[config.mk]
export PLATFORM = ihp-sg13g2
export DESIGN_NAME = pps_decode
export DESIGN_NICKNAME = d
export VERILOG_FILES = /design/src/rtl/eau_pkg.sv /design/src/rtl/pps_decode_lane.sv /design/src/rtl/pps_decode.sv
export SDC_FILE = /design/constraint.sdc
export NUM_CORES = 1
export LEC_CHECK = 0
export ABC_CLOCK_PERIOD_IN_PS = 2100
export BUFFER_PORTS_ARGS = -buffer_cell sg13g2_buf_2
export CORE_MARGIN = 25
export CORE_UTILIZATION = 55
export DETAILED_ROUTE_END_ITERATION = 10
export PLACE_DENSITY = 0.83
export SLEW_MARGIN = 20
export SYNTH_ARGS = -nofsm -noshare
export SYNTH_HDL_FRONTEND = slang
export SYNTH_HIERARCHICAL = 1
export SYNTH_SLANG_ARGS = --single-unit
[constraint.sdc]
create_clock -name clk -period 2.1 [get_ports clk]
set_input_delay 0 -clock clk [delete_from_list [all_inputs] [get_ports clk]]
set_output_delay 0 -clock clk [all_outputs]
set_load 0.05 [all_outputs]
[src/rtl/eau_pkg.sv]
// Shared EAU definitions: default lane geometry and lane-slice helpers
// used by the prefix-sum encoder/decoder pair.
package eau_pkg;

    localparam int DEF_NW = 5;
    localparam int DEF_IW = 4;
    localparam int DEF_OW = 6;
    localparam int DEF_CW = 16;
    localparam int DEF_N  = 1 << DEF_NW;

    function automatic int lane_lo(input int k, input int w);
        return k * w;
    endfunction

    function automatic int lane_hi(input int k, input int w);
        return (k * w) + w - 1;
    endfunction

endpackage

[src/rtl/pps_decode_lane.sv]
// One lane of the prefix-sum decoder: modular difference of two adjacent
// cumulative sums, truncated to the element width with an overflow flag.
module pps_decode_lane #(
    parameter int IW = 4,
    parameter int OW = 6
) (
    input  logic [OW-1:0] prev,
    input  logic [OW-1:0] cur,
    output logic [IW-1:0] val,
    output logic          ovf
);

    logic [OW-1:0] diff;

    assign diff = cur - prev;
    assign val  = diff[IW-1:0];

    generate
        if (OW > IW) begin : g_ovf
            assign ovf = |diff[OW-1:IW];
        end else begin : g_no_ovf
            assign ovf = 1'b0;
        end
    endgenerate

endmodule

[src/rtl/pps_decode.sv]
// Streaming prefix-sum decoder: recovers per-element values from cumulative
// sums, carrying the last lane across beats of a stream, with one output stage.
module pps_decode
    import eau_pkg::*;
#(
    parameter int NW = DEF_NW,
    parameter int IW = DEF_IW,
    parameter int OW = DEF_OW,
    parameter int CW = DEF_CW
) (
    input  logic                    clk,
    input  logic                    rst_n,
    input  logic                    in_valid,
    output logic                    in_ready,
    input  logic                    in_first,
    input  logic                    in_last,
    input  logic [OW*(1<<NW)-1:0]   in_psum,
    output logic                    out_valid,
    input  logic                    out_ready,
    output logic                    out_last,
    output logic [IW*(1<<NW)-1:0]   out_data,
    output logic [(1<<NW)-1:0]      out_ovf,
    output logic                    err,
    output logic [CW-1:0]           beats
);

    localparam int N = 1 << NW;

    logic            out_valid_q, out_valid_d;
    logic            out_last_q,  out_last_d;
    logic [IW*N-1:0] out_data_q,  out_data_d;
    logic [N-1:0]    out_ovf_q,   out_ovf_d;
    logic            err_q,       err_d;
    logic [CW-1:0]   beats_q,     beats_d;
    logic [OW-1:0]   carry_q,     carry_d;

    logic            accept;
    logic [OW-1:0]   prev0;
    logic [IW*N-1:0] lane_val;
    logic [N-1:0]    lane_ovf;

    assign in_ready = !out_valid_q || out_ready;
    assign accept   = in_valid && in_ready;
    assign prev0    = in_first ? '0 : carry_q;

    // Lane 0 differences against the stream carry, every other lane against its neighbour.
    generate
        for (genvar k = 0; k < N; k++) begin : g_lane
            if (k == 0) begin : g_first
                pps_decode_lane #(.IW(IW), .OW(OW)) u_lane (
                    .prev (prev0),
                    .cur  (in_psum[lane_lo(0, OW) +: OW]),
                    .val  (lane_val[lane_lo(0, IW) +: IW]),
                    .ovf  (lane_ovf[0])
                );
            end else begin : g_rest
                pps_decode_lane #(.IW(IW), .OW(OW)) u_lane (
                    .prev (in_psum[lane_lo(k-1, OW) +: OW]),
                    .cur  (in_psum[lane_lo(k, OW) +: OW]),
                    .val  (lane_val[lane_lo(k, IW) +: IW]),
                    .ovf  (lane_ovf[k])
                );
            end
        end
    endgenerate

    always_comb begin
        out_valid_d = out_valid_q;
        out_last_d  = out_last_q;
        out_data_d  = out_data_q;
        out_ovf_d   = out_ovf_q;
        err_d       = err_q;
        beats_d     = beats_q;
        carry_d     = carry_q;

        if (accept) begin
            out_valid_d = 1'b1;
            out_last_d  = in_last;
            out_data_d  = lane_val;
            out_ovf_d   = lane_ovf;
            // A closed stream leaves carry at 0 so an unflagged next stream starts clean.
            carry_d     = in_last ? '0 : in_psum[OW*N-1 -: OW];
            err_d       = in_first ? (|lane_ovf) : (err_q || (|lane_ovf));
            if (in_first) begin
                beats_d = {{(CW-1){1'b0}}, 1'b1};
            end else if (beats_q != {CW{1'b1}}) begin
                beats_d = beats_q + {{(CW-1){1'b0}}, 1'b1};
            end
        end else if (out_ready) begin
            out_valid_d = 1'b0;
        end
    end

    always_ff @(posedge clk or negedge rst_n) begin
        if (!rst_n) begin
            out_valid_q <= 1'b0;
            out_last_q  <= 1'b0;
            out_data_q  <= '0;
            out_ovf_q   <= '0;
            err_q       <= 1'b0;
            beats_q     <= '0;
            carry_q     <= '0;
        end else begin
            out_valid_q <= out_valid_d;
            out_last_q  <= out_last_d;
            out_data_q  <= out_data_d;
            out_ovf_q   <= out_ovf_d;
            err_q       <= err_d;
            beats_q     <= beats_d;
            carry_q     <= carry_d;
        end
    end

    assign out_valid = out_valid_q;
    assign out_last  = out_last_q;
    assign out_data  = out_data_q;
    assign out_ovf   = out_ovf_q;
    assign err       = err_q;
    assign beats     = beats_q;

endmodule

[ihp-sg13g2_excerpts/config.mk]
# Some lines of ihp-sg13g2/config.mk
# A value set with ?= is a default, which the design's own settings replace.
export DONT_USE_CELLS += \
sg13g2_lgcp_1 \
sg13g2_sighold \
sg13g2_slgcp_1 \
sg13g2_dfrbp_2
export CORE_MARGIN ?= 17.5
export PLACE_DENSITY ?= 0.65
export MIN_ROUTING_LAYER    ?= Metal2
export MAX_ROUTING_LAYER    ?= Metal5
[ihp-sg13g2_excerpts/tech.lef]
# Some lines of ihp-sg13g2/lef/sg13g2_tech.lef
LAYER Metal2
  TYPE ROUTING ;
  DIRECTION VERTICAL ;
  PITCH 0.48 ;
  WIDTH 0.20 ;
END Metal2
LAYER Metal3
  TYPE ROUTING ;
  DIRECTION HORIZONTAL ;
  PITCH 0.42 ;
  WIDTH 0.20 ;
END Metal3
LAYER Metal4
  TYPE ROUTING ;
  DIRECTION VERTICAL ;
  PITCH 0.48 ;
  WIDTH 0.20 ;
END Metal4
LAYER Metal5
  TYPE ROUTING ;
  DIRECTION HORIZONTAL ;
  PITCH 0.42 ;
  WIDTH 0.20 ;
END Metal5
# Some lines of ihp-sg13g2/lef/sg13g2_stdcell.lef
SITE CoreSite
  CLASS CORE ;
  SIZE 0.48 BY 3.78 ;
END CoreSite
[ihp-sg13g2_excerpts/setRC.tcl]
# Some lines of ihp-sg13g2/setRC.tcl
# kohm/um and pF/um, for estimates until the routed wires are extracted.
set_layer_rc -layer Metal2 -resistance 2.53519E-03 -capacitance 1.69121E-04
set_layer_rc -layer Metal3 -resistance 1.54329E-03 -capacitance 1.82832E-04
set_layer_rc -layer Metal4 -resistance 6.31424E-04 -capacitance 1.66454E-04
set_layer_rc -layer Metal5 -resistance 6.84051E-04 -capacitance 8.57431E-05
set_wire_rc -signal -resistance 2.07259E-03 -capacitance 1.73072E-04
set_wire_rc -clock -resistance 2.48603E-03 -capacitance 1.44812E-04
[ihp-sg13g2_excerpts/cells.lib]
/* An excerpt, not the whole library; the values are those that the flow read. Cells: for some kinds
   of gate, the type with the most total area after synthesis (run 1). Some cells of the worst setup
   path after synthesis (run 1) are included. Some of that path's arcs have their delay table, with
   only the index points near the path's slews and loads. Of an arc's conditions, only those that
   set its delay on the path are kept. Further tables are examples, with their first few index
   points only. Everything else is left out. */
/* ihp-sg13g2/lib/sg13g2_stdcell_typ_1p20V_25C.lib */
library (sg13g2_stdcell_typ_1p20V_25C) {
  delay_model : table_lookup;
  capacitive_load_unit (1,pf);
  leakage_power_unit : "1pW";
  time_unit : "1ns";
  voltage_unit : "1V";
  nom_temperature : 25;
  nom_voltage : 1.2;
  operating_conditions (sg13g2_stdcell_typ_1p20V_25C) {
    process : 1;
    temperature : 25;
    voltage : 1.2;
  }
  power_lut_template (POWER_7x7ds1) {
    variable_1 : input_transition_time;
    variable_2 : total_output_net_capacitance;
  }
  lu_table_template (TIMING_DELAY_7x7ds1) {
    variable_1 : input_net_transition;
    variable_2 : total_output_net_capacitance;
  }
  power_lut_template (passive_POWER_7x1ds1) {
    variable_1 : input_transition_time;
  }
  cell (sg13g2_buf_1) {
    area : 7.2576;
    pin (X) {
      direction : "output";
      function : "A";
      max_capacitance : 0.3;
      timing () {
        related_pin : "A";
        timing_sense : positive_unate;
        timing_type : combinational;
        cell_rise (TIMING_DELAY_7x7ds1) {
          index_1 ("0.0186, 0.0966, 0.174, 0.3294");
          index_2 ("0.001, 0.0234, 0.039, 0.0648");
          values ( \
            "0.0497009, 0.115315, 0.158891, 0.230819", \
            "0.0829743, 0.149228, 0.192875, 0.26469", \
            "0.103788, 0.170779, 0.214343, 0.286279", \
            "0.132908, 0.202704, 0.246186, 0.317797" \
          );
        }
      }
    }
    pin (A) {
      direction : "input";
      capacitance : 0.00226339;
      rise_capacitance : 0.00229273;
      fall_capacitance : 0.00223405;
    }
  }
  cell (sg13g2_dfrbpq_1) {
    area : 48.9888;
    cell_leakage_power : 510.516;
    pin (Q) {
      direction : "output";
      function : "IQ";
      max_capacitance : 0.3;
    }
    pin (CLK) {
      direction : "input";
      capacitance : 0.00276968;
      rise_capacitance : 0.00296935;
      fall_capacitance : 0.00253673;
      internal_power () {
        rise_power (passive_POWER_7x1ds1) {
          index_1 ("0.0186, 0.0966");
          values ( \
            "0.0110468, 0.0106605" \
          );
        }
      }
    }
    pin (D) {
      direction : "input";
      capacitance : 0.00141962;
      rise_capacitance : 0.00140953;
      fall_capacitance : 0.00142972;
    }
    pin (RESET_B) {
      direction : "input";
      capacitance : 0.00508666;
      rise_capacitance : 0.00509659;
      fall_capacitance : 0.00507838;
    }
    ff (IQ,IQN) {
      clear : "RESET_B'";
      clocked_on : "CLK";
      next_state : "D";
    }
  }
  cell (sg13g2_mux2_1) {
    area : 18.144;
    cell_leakage_power : 246.339;
    pin (X) {
      direction : "output";
      function : "(!S*A0)+(S*A1)";
      max_capacitance : 0.3;
      internal_power () {
        related_pin : "S";
        rise_power (POWER_7x7ds1) {
          index_1 ("0.0186, 0.0966");
          index_2 ("0.001, 0.0234");
          values ( \
            "0.00907677, 0.00945737", \
            "0.00898543, 0.00934673" \
          );
        }
      }
    }
    pin (A0) {
      direction : "input";
      capacitance : 0.00278055;
      rise_capacitance : 0.00282301;
      fall_capacitance : 0.00273808;
    }
    pin (A1) {
      direction : "input";
      capacitance : 0.00288461;
      rise_capacitance : 0.0029269;
      fall_capacitance : 0.00284232;
    }
    pin (S) {
      direction : "input";
      capacitance : 0.00505031;
      rise_capacitance : 0.00509659;
      fall_capacitance : 0.00500403;
    }
  }
  cell (sg13g2_nand2b_1) {
    area : 9.072;
    pin (Y) {
      direction : "output";
      function : "!(!A_N*B)";
      max_capacitance : 0.3;
      timing () {
        related_pin : "A_N";
        timing_sense : positive_unate;
        timing_type : combinational;
        cell_fall (TIMING_DELAY_7x7ds1) {
          index_1 ("0.0186, 0.0966, 0.174");
          index_2 ("0.001, 0.0234");
          values ( \
            "0.0626503, 0.158686", \
            "0.0948581, 0.191487", \
            "0.11484, 0.211766" \
          );
        }
      }
    }
    pin (A_N) {
      direction : "input";
      capacitance : 0.00224218;
      rise_capacitance : 0.0022721;
      fall_capacitance : 0.00221226;
    }
    pin (B) {
      direction : "input";
      capacitance : 0.00302537;
      rise_capacitance : 0.00314371;
      fall_capacitance : 0.00290704;
    }
  }
  cell (sg13g2_nor2b_1) {
    area : 9.072;
    cell_leakage_power : 130.258;
    pin (Y) {
      direction : "output";
      function : "!(A+!B_N)";
      max_capacitance : 0.3;
      timing () {
        related_pin : "A";
        timing_sense : negative_unate;
        timing_type : combinational;
        cell_fall (TIMING_DELAY_7x7ds1) {
          index_1 ("0.0966, 0.174");
          index_2 ("0.001, 0.0234");
          values ( \
            "0.0430792, 0.119788", \
            "0.0544813, 0.15415" \
          );
        }
      }
    }
    pin (A) {
      direction : "input";
      capacitance : 0.00292348;
      rise_capacitance : 0.00299738;
      fall_capacitance : 0.00284958;
    }
    pin (B_N) {
      direction : "input";
      capacitance : 0.00226593;
      rise_capacitance : 0.00229613;
      fall_capacitance : 0.00223574;
    }
  }
  cell (sg13g2_o21ai_1) {
    area : 9.072;
    cell_leakage_power : 126.64;
    pin (Y) {
      direction : "output";
      function : "!((A1+A2)*B1)";
      max_capacitance : 0.3;
      timing () {
        related_pin : "B1";
        timing_sense : negative_unate;
        timing_type : combinational;
        when : "(!A1 * A2)";
        cell_fall (TIMING_DELAY_7x7ds1) {
          index_1 ("0.0186, 0.0966");
          index_2 ("0.001, 0.0234, 0.039");
          values ( \
            "0.0305325, 0.125421, 0.189685", \
            "0.0513187, 0.164905, 0.230136" \
          );
        }
      }
    }
    pin (A1) {
      direction : "input";
      capacitance : 0.00337155;
      rise_capacitance : 0.00346418;
      fall_capacitance : 0.00327892;
    }
    pin (A2) {
      direction : "input";
      capacitance : 0.0033406;
      rise_capacitance : 0.00352754;
      fall_capacitance : 0.00315366;
    }
    pin (B1) {
      direction : "input";
      capacitance : 0.00320963;
      rise_capacitance : 0.00329962;
      fall_capacitance : 0.00311964;
    }
  }
  cell (sg13g2_xnor2_1) {
    area : 14.5152;
    cell_leakage_power : 194.767;
    pin (Y) {
      direction : "output";
      function : "!(A^B)";
      max_capacitance : 0.3;
    }
    pin (A) {
      direction : "input";
      capacitance : 0.00562179;
      rise_capacitance : 0.00565498;
      fall_capacitance : 0.0055886;
    }
    pin (B) {
      direction : "input";
      capacitance : 0.00508831;
      rise_capacitance : 0.00510961;
      fall_capacitance : 0.00506701;
    }
  }
}
; Use of the excerpt's cells after synthesis (run 1)
[synth_cell_usage]
columns = lib_cell, count, total_area_um2
row1 = dfrbpq_1, 185, 9062.9
row2 = mux2_1, 193, 3501.8
row3 = xnor2_1, 160, 2322.4
row4 = o21ai_1, 114, 1034.2
row5 = nor2b_1, 103, 934.4
row6 = nand2b_1, 42, 381.0
row7 = buf_1, 16, 116.1
row8 = types not in the excerpt (23), 493, 5198.7
row9 = total, 1306, 22551.6

; Slew, load and delay along the worst setup path after synthesis (run 1)
; OpenSTA, ideal clock, no wires.
[synth_launch]
path_type = input port to flip-flop
port_arrival_ns = 0.0000
[synth_arcs]
columns = lib_cell, arc, edge_in_out, in_slew_ns, load_pF, cell_delay_ns
row1 = buf_1, A to X, rise to rise, 0.0000, 0.0229, 0.1058
row2 = buf_1, A to X, rise to rise, 0.1016, 0.0294, 0.1674
row3 = nor2b_1, A to Y, rise to fall, 0.1282, 0.0100, 0.0825
row4 = nand2b_1, A_N to Y, fall to fall, 0.0581, 0.0060, 0.1007
row5 = a221oi_1, B1 to Y, fall to rise, 0.0507, 0.0095, 0.1830
row6 = nor3_1, B to Y, rise to fall, 0.1868, 0.0032, 0.0818
row7 = o21ai_1, A2 to Y, fall to rise, 0.0534, 0.0051, 0.1010
row8 = mux2_1, S to X, rise to fall, 0.0910, 0.0057, 0.1834
row9 = nor4_1, C to Y, fall to rise, 0.0434, 0.0031, 0.1304
row10 = nand4_1, B to Y, rise to fall, 0.1170, 0.0032, 0.1200
row11 = o21ai_1, A2 to Y, fall to rise, 0.0869, 0.0033, 0.1010
row12 = o21ai_1, B1 to Y, rise to fall, 0.0788, 0.0014, 0.0487
[synth_capture]
arrival_ns = 1.4056
required_time_ns = 1.9775
path_slack_ns = 0.5720

==> results of run 1 <==
area by class of cell:
class / instances / area share [%]
clock buffer: 49 / 4.917
clock inverter: 7 / 0.1245
inverter: 42 / 0.7473
multi-input combinational: 1052 / 42.63
sequential: 185 / 29.62
timing repair buffer: 618 / 21.96
logic make-up after synthesis:
| kind of cell | synth area share, % |
|---|---|
| compound gates | 8.788 |
| xor+xnor | 16.48 |
| buf+inv | 1.995 |
| flops | 40.19 |
| mux | 15.53 |
| simple gates | 17.02 |
where the power goes:
part	switching (uW)	total (uW)	internal [uW]
registers	313	6000	5680
logic	2430	3990	1560
clock network	1170	3450	2270
cell usage after synthesis (5+ instances only):
master	n	area (sq um)
a22oi_1	36	390.5
a21oi_1	6	54.43
mux2_1	193	3502
nand3_1	6	54.43
xor2_1	96	1393
dfrbpq_1	185	9063
nand2_1	16	116.1
o21ai_1	114	1034
nand2b_1	42	381.0
nor2b_2	32	406.4
nor2_1	107	776.6
a221oi_1	32	464.5
inv_1	42	228.6
nor4_1	12	130.6
buf_1	16	116.1
nor2b_1	103	934.4
xnor2_1	160	2322
or3_1	34	431.8
buf_2	10	90.72
nand4_1	5	54.43
nor3_1	41	372.0
cell usage in the layout (no fill, tap or decap):
| master | count |
|---|---|
| a22oi_1 | 36 |
| nor4_1 | 12 |
| o21ai_1 | 114 |
| xnor2_1 | 160 |
| nor2b_2 | 32 |
| or4_1 | 1 |
| and4_1 | 2 |
| nor4_2 | 1 |
| dlygate4sd3_1 | 168 |
| mux2_1 | 193 |
| nand2b_1 | 42 |
| nand3_1 | 6 |
| dfrbpq_1 | 185 |
| buf_16 | 16 |
| buf_8 | 34 |
| nand4_1 | 5 |
| nor3_1 | 41 |
| nand2_1 | 16 |
| nand3b_1 | 3 |
| a21oi_1 | 6 |
| buf_2 | 382 |
| nor3_2 | 2 |
| inv_1 | 49 |
| nor2_1 | 107 |
| a21o_1 | 3 |
| and2_1 | 3 |
| xor2_1 | 96 |
| nor2b_1 | 103 |
| a221oi_1 | 32 |
| or2_1 | 2 |
| or3_1 | 34 |
| buf_1 | 67 |
flip-flops by register name, indices dropped and copies added, names as in the netlist:
register and cells:
out_data 128, err 1, out_last 1, out_valid 1, out_ovf 32, beats 16, carry_q 6
critical path, stage by stage:
cell and delay, ns:
dlygate4sd3_1 0.38, buf_2 0.13, nand2b_1 0.14, a221oi_1 0.26, nor3_1 0.10, o21ai_1 0.15
mux2_1 0.21, nor4_1 0.28, nand4_1 0.22, o21ai_1 0.14, o21ai_1 0.06
metal layers:
metal | share of wire (%) | up-vias
Metal5 | 0.026 | -
Metal2 | 50 | 5934
Metal1 | - | 5982
Metal3 | 42 | 595
Metal4 | 7.8 | 10
metrics by stage:
stage	cells	setup slack (ns)	utilization (%)	instance area (sq um)
final	1953	0.2806	75.75	30590
after floorplan	1306	0.5720	-	22550
after detailed placement	1729	0.3203	65.13	26310
after global routing	1953	0.09364	75.75	30590
after global placement	1729	0.3890	65.13	26310
after CTS	1953	0.3440	75.75	30590
timing repair:
action	CTS	global route
gates resized for setup	0	0
setup buffers	0	0
setup endpoints to repair	0	0
hold buffers	168	0
hold endpoints to repair	125	0
how the worst min path moves through the flow:
stage / start / to / slack [ns] / cells after the start
4_1_cts: in_psum[38] / out_data[26] / 0.0003 / 4
6_report: in_psum[97] / out_data[65] / 0.02 / 4
2_1_floorplan: rst_n / beats[0] / 0.1 / 0
3_3_place_gp: in_valid / out_valid / 0.17 / 2
3_5_place_dp: in_valid / out_valid / 0.18 / 2
5_1_grt: in_psum[97] / out_data[65] / 0.02 / 4
==> impl_metrics.yaml, run 1 <==
setup_path:
  r2r_end: "err"
  ff2ff_path_depth: 10
  cp.required_ns: 2.35
  critPathKind: "in2reg"
  timing.rr.start: "carry_q[1]"
  start_kind: "input port"
  endpoint_kind: "register"
  rrSetupSlack_ns: 0.40
  worstPathMaxFanout: 6
  arrival_ns: 2.07
  worstSetupEndpoint: "err"
  cp-startpoint: "in_psum[127]"
final_layout:
  multi_input_comb_area_sq_mm: 0.01304
  diodes: 0
  drive_gt1_share_pct: 23.91
  seq_area_sq_mm: 0.009063
  fillers: 1491
  synthToLayoutAreaGrowth_pct: 35.65
  nets: 2146
clock_tree:
  cts_made_buffers: 49
  clk_latency_ns: 0.37
  tritoncts: "done"
  clock_sinks: 185
  htreeDepth: 5
  cts_buffer_depth: 3
  clkTransAtPathRegs_ns: 0.03
  cts-root-buf: "buf_8"
timing:
  worst_slew_pin_slew_ns: 0.4180
  fin_crit_sh_pct: 86.64
  fin_crit_ns: 1.819
  finalSetupViolCount: 0
  finalSetupTns_ns: 0
  max_slew_margin_pct: 83.33
  grt_setup_unrepaired: "false"
  drv_fanout: 1
  skew_ns: 0.007518
  slew_viol_final: 0
  fmax_mhz: 549.6
  holdWs_ns: 0.02381
  hold_viol: 0
power_and_ir_drop:
  p_total_uw: 13430
  leakage_uw: 0.9228
  peakVddDrop_uv: 23460
  p_per_area_mw_per_mm2: 439.1
global_route:
  metal3_usage_pct: 19.53
  grtUsagemetal2_pct: 32.88
  grt_overflow: 0
  grt-busiest-layer: "Metal2"
  grt_first_pass_wirelength_mm: 97.96
  grtUsagemetal4_pct: 2.305
  grt_use_total_pct: 13.27
  grt_max_degree: 17
  antenna_found_initial: 0
  grt_pass1_vias: 12480
run_status:
  violations: "max-fanout violations"
  outcome: "finished, violations left"
min_path:
  hold_class: "in2reg"
placed_design:
  port_buffers: 377
  routabilityCongestion: 0.6177
  dpl.hpwl_mm: 47.50
logic_synthesis:
  syn_avg_cell_area_sq_um: 17.27
  ys_warn_count: 35
  synthesis.nets: 1504
  seq_area_frac_synth_pct: 40.19
  synth-seq-cells: 185
  synth_area_sq_mm: 0.02255
  yosys_most_used_dff: "dfrbpq_1"
  synthCells: 1306
  synth_cell_types: 30
route:
  vias: 12520
  metal2Wirelength_mm: 33.41
  wl_per_cell_um: 33.93
  routed-wl-metal3_mm: 27.68
  ant_nets: 0
  drc: 0
  first_pass_iters: 4
  metal4_length_mm: 5.157
  drtIter0Drc: 1176
  wirelength_mm: 66.27
  via_per_inst: 6.411
floorplanning:
  start_util_pct: 55.84
  nWellTaps: 0
  num_rows: 53
  core_area_sq_mm: 0.04039
  die_area_sq_mm: 0.06375
  die_height_um: 252.5
  ios: 378
  dieWidth_um: 252.5
run:
  maxCapViolCount: 0
No activity file was read; power rests on OpenSTA's default activity.
==> run 2: changes to the inputs <==
--- a/config.mk
+++ b/config.mk
@@ -11,6 +11,7 @@
 export CORE_UTILIZATION = 55
 export DETAILED_ROUTE_END_ITERATION = 10
 export PLACE_DENSITY = 0.83
+export RECOVER_POWER = 100
 export SLEW_MARGIN = 20
 export SYNTH_ARGS = -nofsm -noshare
 export SYNTH_HDL_FRONTEND = slang
==> run 2 against run 1 <==
  * The run still ends with max-fanout violations unresolved
  * Via count up 0.30%
  * Die area unchanged
  * Setup slack worse by 0.0040 ns
  * Count of clock-buffer cells in the layout unchanged
  * Power down 1.4%
  * Clock power about the same
  * Non-clock buffer count unchanged
  * Sequential share of layout area up 0.38 points
  * Final cell count unchanged
  * Combinational power down 5%
==> impl_metrics.yaml, run 2 (synthesis gave the netlist of run 1 again) <==
placed_design:
  dp_slack_ns: 0.3203
  dpl.hpwl_mm: 47.50
  port_buffers: 377
  routabilityCongestion: 0.6177
floorplanning:
  start_util_pct: 55.84
  num_rows: 53
  core_area_sq_mm: 0.04039
  dieWidth_um: 252.5
  die_height_um: 252.5
  nWellTaps: 0
  ios: 378
  die_area_sq_mm: 0.06375
route:
  first_pass_iters: 5
  ant_nets: 0
  wirelength_mm: 66.12
  wl_per_cell_um: 33.85
  drc: 0
  vias: 12560
  drtIter0Drc: 1219
  via_per_inst: 6.430
timing:
  fin_crit_ns: 1.823
  hold_viol: 0
  skew_ns: 0.007502
  worst_slew_pin_slew_ns: 0.6669
  fmax_mhz: 548.4
  final.setup.worst_slack_ns: 0.2766
  grt_setup_unrepaired: "false"
  finalSetupViolCount: 0
  max_slew_margin_pct: 73.40
  slew_viol_final: 0
  drv_fanout: 1
  fin_crit_sh_pct: 86.83
  finalSetupTns_ns: 0
  holdWs_ns: 0.02117
run_status:
  outcome: "finished, violations left"
  violations: "max-fanout violations"
clock_tree:
  cts-root-buf: "buf_8"
  ctsHoldBuffers: 168
  ctsResizeCount: 0
  cts_setup_buffers: 0
  clk_latency_ns: 0.37
  htreeDepth: 5
  cts_made_buffers: 49
  clock_sinks: 185
  clkTransAtPathRegs_ns: 0.03
  cts_buffer_depth: 3
  tritoncts: "done"
power_and_ir_drop:
  seq_power_share_pct: 45.2
  switching_power_uw: 3898
  p_sw_share_pct: 29.43
  peakVddDrop_uv: 23540
  p_per_area_mw_per_mm2: 438.5
  power.share.clock_pct: 26.0
  p_comb_share_pct: 28.8
  leakage_uw: 0.9169
  p_int_uw: 9344
min_path:
  whs_path_depth: 4
  min_to: "out_data[65]"
  min-delay-start: "in_psum[97]"
  hold_class: "in2reg"
setup_path:
  slowest_stage: "dlygate4sd3_1"
  crit_chain: "dlygate4sd3_1 > buf_2 > nand2b_1 > a221oi_1 > nor3_1 > o21ai_1 > mux2_1 > nor4_1 > nand4_1 > o21ai_1 > o21ai_1"
  rrSetupSlack_ns: 0.31
  timing.rr.start: "beats[4]"
  worstPathMaxFanout: 6
  start_kind: "input port"
  arrival_ns: 2.07
  endpoint_kind: "register"
  critPathKind: "in2reg"
  cp.required_ns: 2.35
  ff2ff_path_depth: 5
  r2r_end: "beats[2]"
  crit_path_max_incr_delay_ns: 0.37
  cpMostUsedCell: "o21ai_1"
final_layout:
  final_common_cell: "buf_1"
  largest_reg_flops: 128
  diodes: 0
  drive_gt1_share_pct: 13.93
  nets: 2146
  layout_common_cells: "buf_1, mux2_1, buf_2"
  synthToLayoutAreaGrowth_pct: 33.92
global_route:
  grt_use_total_pct: 13.27
  grt_first_pass_wirelength_mm: 97.96
  antenna_found_initial: 0
  grt_max_degree: 17
  grt_overflow: 0
  grt_pass1_vias: 12480
run:
  maxCapViolCount: 0
[run 2: cell types whose count changed in the layout (fill, tap and decap cells not counted), moves of 2 or more]
cell | previous run | this run
nor3_1 | 41 | 43
nor3_2 | 2 | 0
buf_2 | 382 | 192
buf_1 | 67 | 258
[run 2: critical path, delay by kind of cell]
family	cells	cell delay, ns
compound gates	4	0.64
mux	1	0.22
buf+inv	2	0.50
simple gates	4	0.73
[run 2: worst max path at each step]
stage	startpoint	end	slack (ns)	cells past startpoint
after floorplan	in_first	err	0.57	12
after global placement	in_psum[126]	err	0.39	10
after detailed placement	in_psum[127]	err	0.32	10
after CTS	in_psum[127]	err	0.34	11
after global routing	in_psum[127]	err	0.09	11
final	in_psum[127]	err	0.28	11
[run 2: power groups by stage]
stage / sequential, uW / combinational, uW / clock [uW]
finish: 5990 / 3810 / 3440
global route: 6040 / 4020 / 3620
CTS: 5970 / 3920 / 3440
detailed placement: 5990 / 3670 / 0
global placement: 5980 / 3590 / 0
floorplan: 7170 / 1190 / 0
[run 2: area by class of cell]
class | count | area [sq um]
Clock buffer | 49 | 1504
Timing Repair Buffer | 618 | 6358
Fill cell | 1624 | 10190
Clock inverter | 7 | 38.10
Inverter | 42 | 228.6
Multi-Input combinational cell | 1052 | 13010
Sequential cell | 185 | 9063
[run 2: per-layer routing]
metal	GRT usage [%]	wire, um	vias up
Metal5	0	9	-
Metal4	2.305	5151	4
Metal3	19.53	27720	605
Metal2	32.88	33240	5972
Metal1	-	-	5977
[run 2: metrics by stage]
stage	total power (uW)	utilization [%]	instances	cell area, sq um
4_1_cts	13330	75.75	1953	30590
5_1_grt	13680	74.78	1953	30200
2_1_floorplan	8357	-	1306	22550
6_report	13240	74.78	1953	30200
3_5_place_dp	9664	65.13	1729	26310
3_3_place_gp	9572	65.13	1729	26310
==> run 3: changes to the inputs <==
--- a/config.mk
+++ b/config.mk
@@ -11,7 +11,7 @@
 export CORE_UTILIZATION = 55
 export DETAILED_ROUTE_END_ITERATION = 10
 export PLACE_DENSITY = 0.83
-export RECOVER_POWER = 100
+export RECOVER_POWER = 50
 export SLEW_MARGIN = 20
 export SYNTH_ARGS = -nofsm -noshare
 export SYNTH_HDL_FRONTEND = slang
==> run 3 against run 2 <==
  * The flow still finishes with violations (max-fanout violations)
  * Global-route usage is the same
  * Core utilization is 0.55 points higher
  * Worst hold slack better by 0.0023 ns
  * Sequential share of layout area decreased by 0.22 points
  * First-iteration DRC count increased by 0.16%
  * Power rose by 0.70%
  * Non-clock buffer count is the same
  * Via count about the same
  * Critical path type unchanged
  * Critical endpoint unchanged
  * Largest cell class unchanged
==> impl_metrics.yaml, run 3 (synthesis gave the netlist of run 1 again) <==
final_layout:
  largest_reg_flops: 128
  layout_common_cells: "buf_2, mux2_1, dfrbpq_1"
  diodes: 0
  final_common_cell: "buf_2"
  synthToLayoutAreaGrowth_pct: 34.90
  fillers: 1548
  drive_gt1_share_pct: 19.15
  seq_area_sq_mm: 0.009063
  nets: 2146
  multi_input_comb_area_sq_mm: 0.01304
timing:
  fmax_mhz: 551.8
  slew_viol_final: 0
  grt_setup_unrepaired: "false"
  finalSetupViolCount: 0
  finalSetupTns_ns: 0
  worst_slew_pin_slew_ns: 0.4193
  skew_ns: 0.007610
  hold_viol: 0
  max_slew_margin_pct: 83.28
  fin_crit_sh_pct: 86.30
  drv_fanout: 1
  final.setup.worst_slack_ns: 0.2878
  fin_crit_ns: 1.812
setup_path:
  worstPathMaxFanout: 6
  start_kind: "input port"
  endpoint_kind: "register"
  cp.required_ns: 2.35
  rrSetupSlack_ns: 0.41
  critPathKind: "in2reg"
  timing.rr.start: "carry_q[1]"
  r2r_end: "err"
  arrival_ns: 2.06
  ff2ff_path_depth: 10
floorplanning:
  ios: 378
  nWellTaps: 0
  core_area_sq_mm: 0.04039
  die_area_sq_mm: 0.06375
  dieWidth_um: 252.5
  die_height_um: 252.5
  start_util_pct: 55.84
  num_rows: 53
route:
  first_pass_iters: 5
  metal2Wirelength_mm: 33.31
  wl_per_cell_um: 33.92
  drc: 0
  drtIter0Drc: 1221
  vias: 12560
  wirelength_mm: 66.25
  metal4_length_mm: 5.140
  ant_nets: 0
  via_per_inst: 6.433
  routed-wl-metal3_mm: 27.80
clock_tree:
  clock_sinks: 185
  clk_latency_ns: 0.37
  cts_made_buffers: 49
  clkTransAtPathRegs_ns: 0.03
  cts-root-buf: "buf_8"
  htreeDepth: 5
  cts_buffer_depth: 3
  ctsResizeCount: 0
  tritoncts: "done"
power_and_ir_drop:
  seq_power_share_pct: 44.9
  peakVddDrop_uv: 23500
  p_per_area_mw_per_mm2: 438.3
  p_sw_share_pct: 29.31
  switching_power_uw: 3909
  leakage_uw: 0.9206
  power.share.clock_pct: 25.8
  p_int_uw: 9425
  p_comb_share_pct: 29.2
run:
  maxCapViolCount: 0
run_status:
  outcome: "finished, violations left"
  violations: "max-fanout violations"
global_route:
  grt_max_degree: 17
  grt_first_pass_wirelength_mm: 97.96
  grt_overflow: 0
  grt_use_total_pct: 13.27
  grt_pass1_vias: 12480
  antenna_found_initial: 0
min_path:
  min_to: "out_data[23]"
  whs_path_depth: 4
  hold_class: "in2reg"
  min-delay-start: "in_psum[33]"
placed_design:
  dp_slack_ns: 0.3203
  dpl.hpwl_mm: 47.50
  port_buffers: 377
  routabilityCongestion: 0.6177
-- run 3: layout make-up --
cell class / instances / area share, %
flip-flops and latches: 185 / 29.79
repair buffers: 618 / 21.53
multi-input cells: 1052 / 42.86
clock inverters: 7 / 0.1252
clock buffers: 49 / 4.944
inverters: 42 / 0.7514
-- run 3: worst max-delay path by stage --
stage	slack (ns)	startpoint	cells after the start	end
4_1_cts	0.34	in_psum[127]	11	err
2_1_floorplan	0.57	in_first	12	err
3_5_place_dp	0.32	in_psum[127]	10	err
6_report	0.29	in_psum[127]	11	err
5_1_grt	0.09	in_psum[127]	11	err
3_3_place_gp	0.39	in_psum[126]	10	err
-- run 3: repair_timing --
action,4_1_cts,5_1_grt
setup buffers,0,0
hold buffers,168,0
hold endpoints to repair,125,0
-- run 3: critical path, cell delays in order --
cell           delay (ns)
dlygate4sd3_1        0.38
buf_2                0.13
nand2b_1             0.14
a221oi_1             0.26
nor3_1               0.10
o21ai_1              0.15
mux2_1               0.21
nor4_1               0.28
nand4_1              0.21
o21ai_1              0.14
o21ai_1              0.06
-- run 3: metrics by stage --
stage / cells / hold WS [ns] / utilization, % / cell area, sq um / power, uW
after floorplan: 1306 / 0.09675 / - / 22550 / 8357
after global placement: 1729 / 0.1741 / 65.13 / 26310 / 9572
after detailed placement: 1729 / 0.1761 / 65.13 / 26310 / 9664
after CTS: 1953 / 0.0002527 / 75.75 / 30590 / 13330
after global routing: 1953 / 0.01575 / 75.33 / 30420 / 13760
final: 1953 / 0.02344 / 75.33 / 30420 / 13330
-- run 3: power groups by stage --
stage          clock (uW)  combinational, uW  sequential, uW
5_1_grt              3620               4100            6050
3_5_place_dp            0               3670            5990
6_report             3450               3900            5990
4_1_cts              3440               3920            5970
2_1_floorplan           0               1190            7170
3_3_place_gp            0               3590            5980
-- run 3: routing by layer --
| metal | global-route usage [%] | part of all wire [%] | vias up |
|---|---|---|---|
| Metal3 | 19.53 | 42 | 573 |
| Metal2 | 32.88 | 50 | 6008 |
| Metal4 | 2.305 | 7.8 | 4 |
| Metal5 | 0 | 0.0045 | - |
| Metal1 | - | - | 5978 |
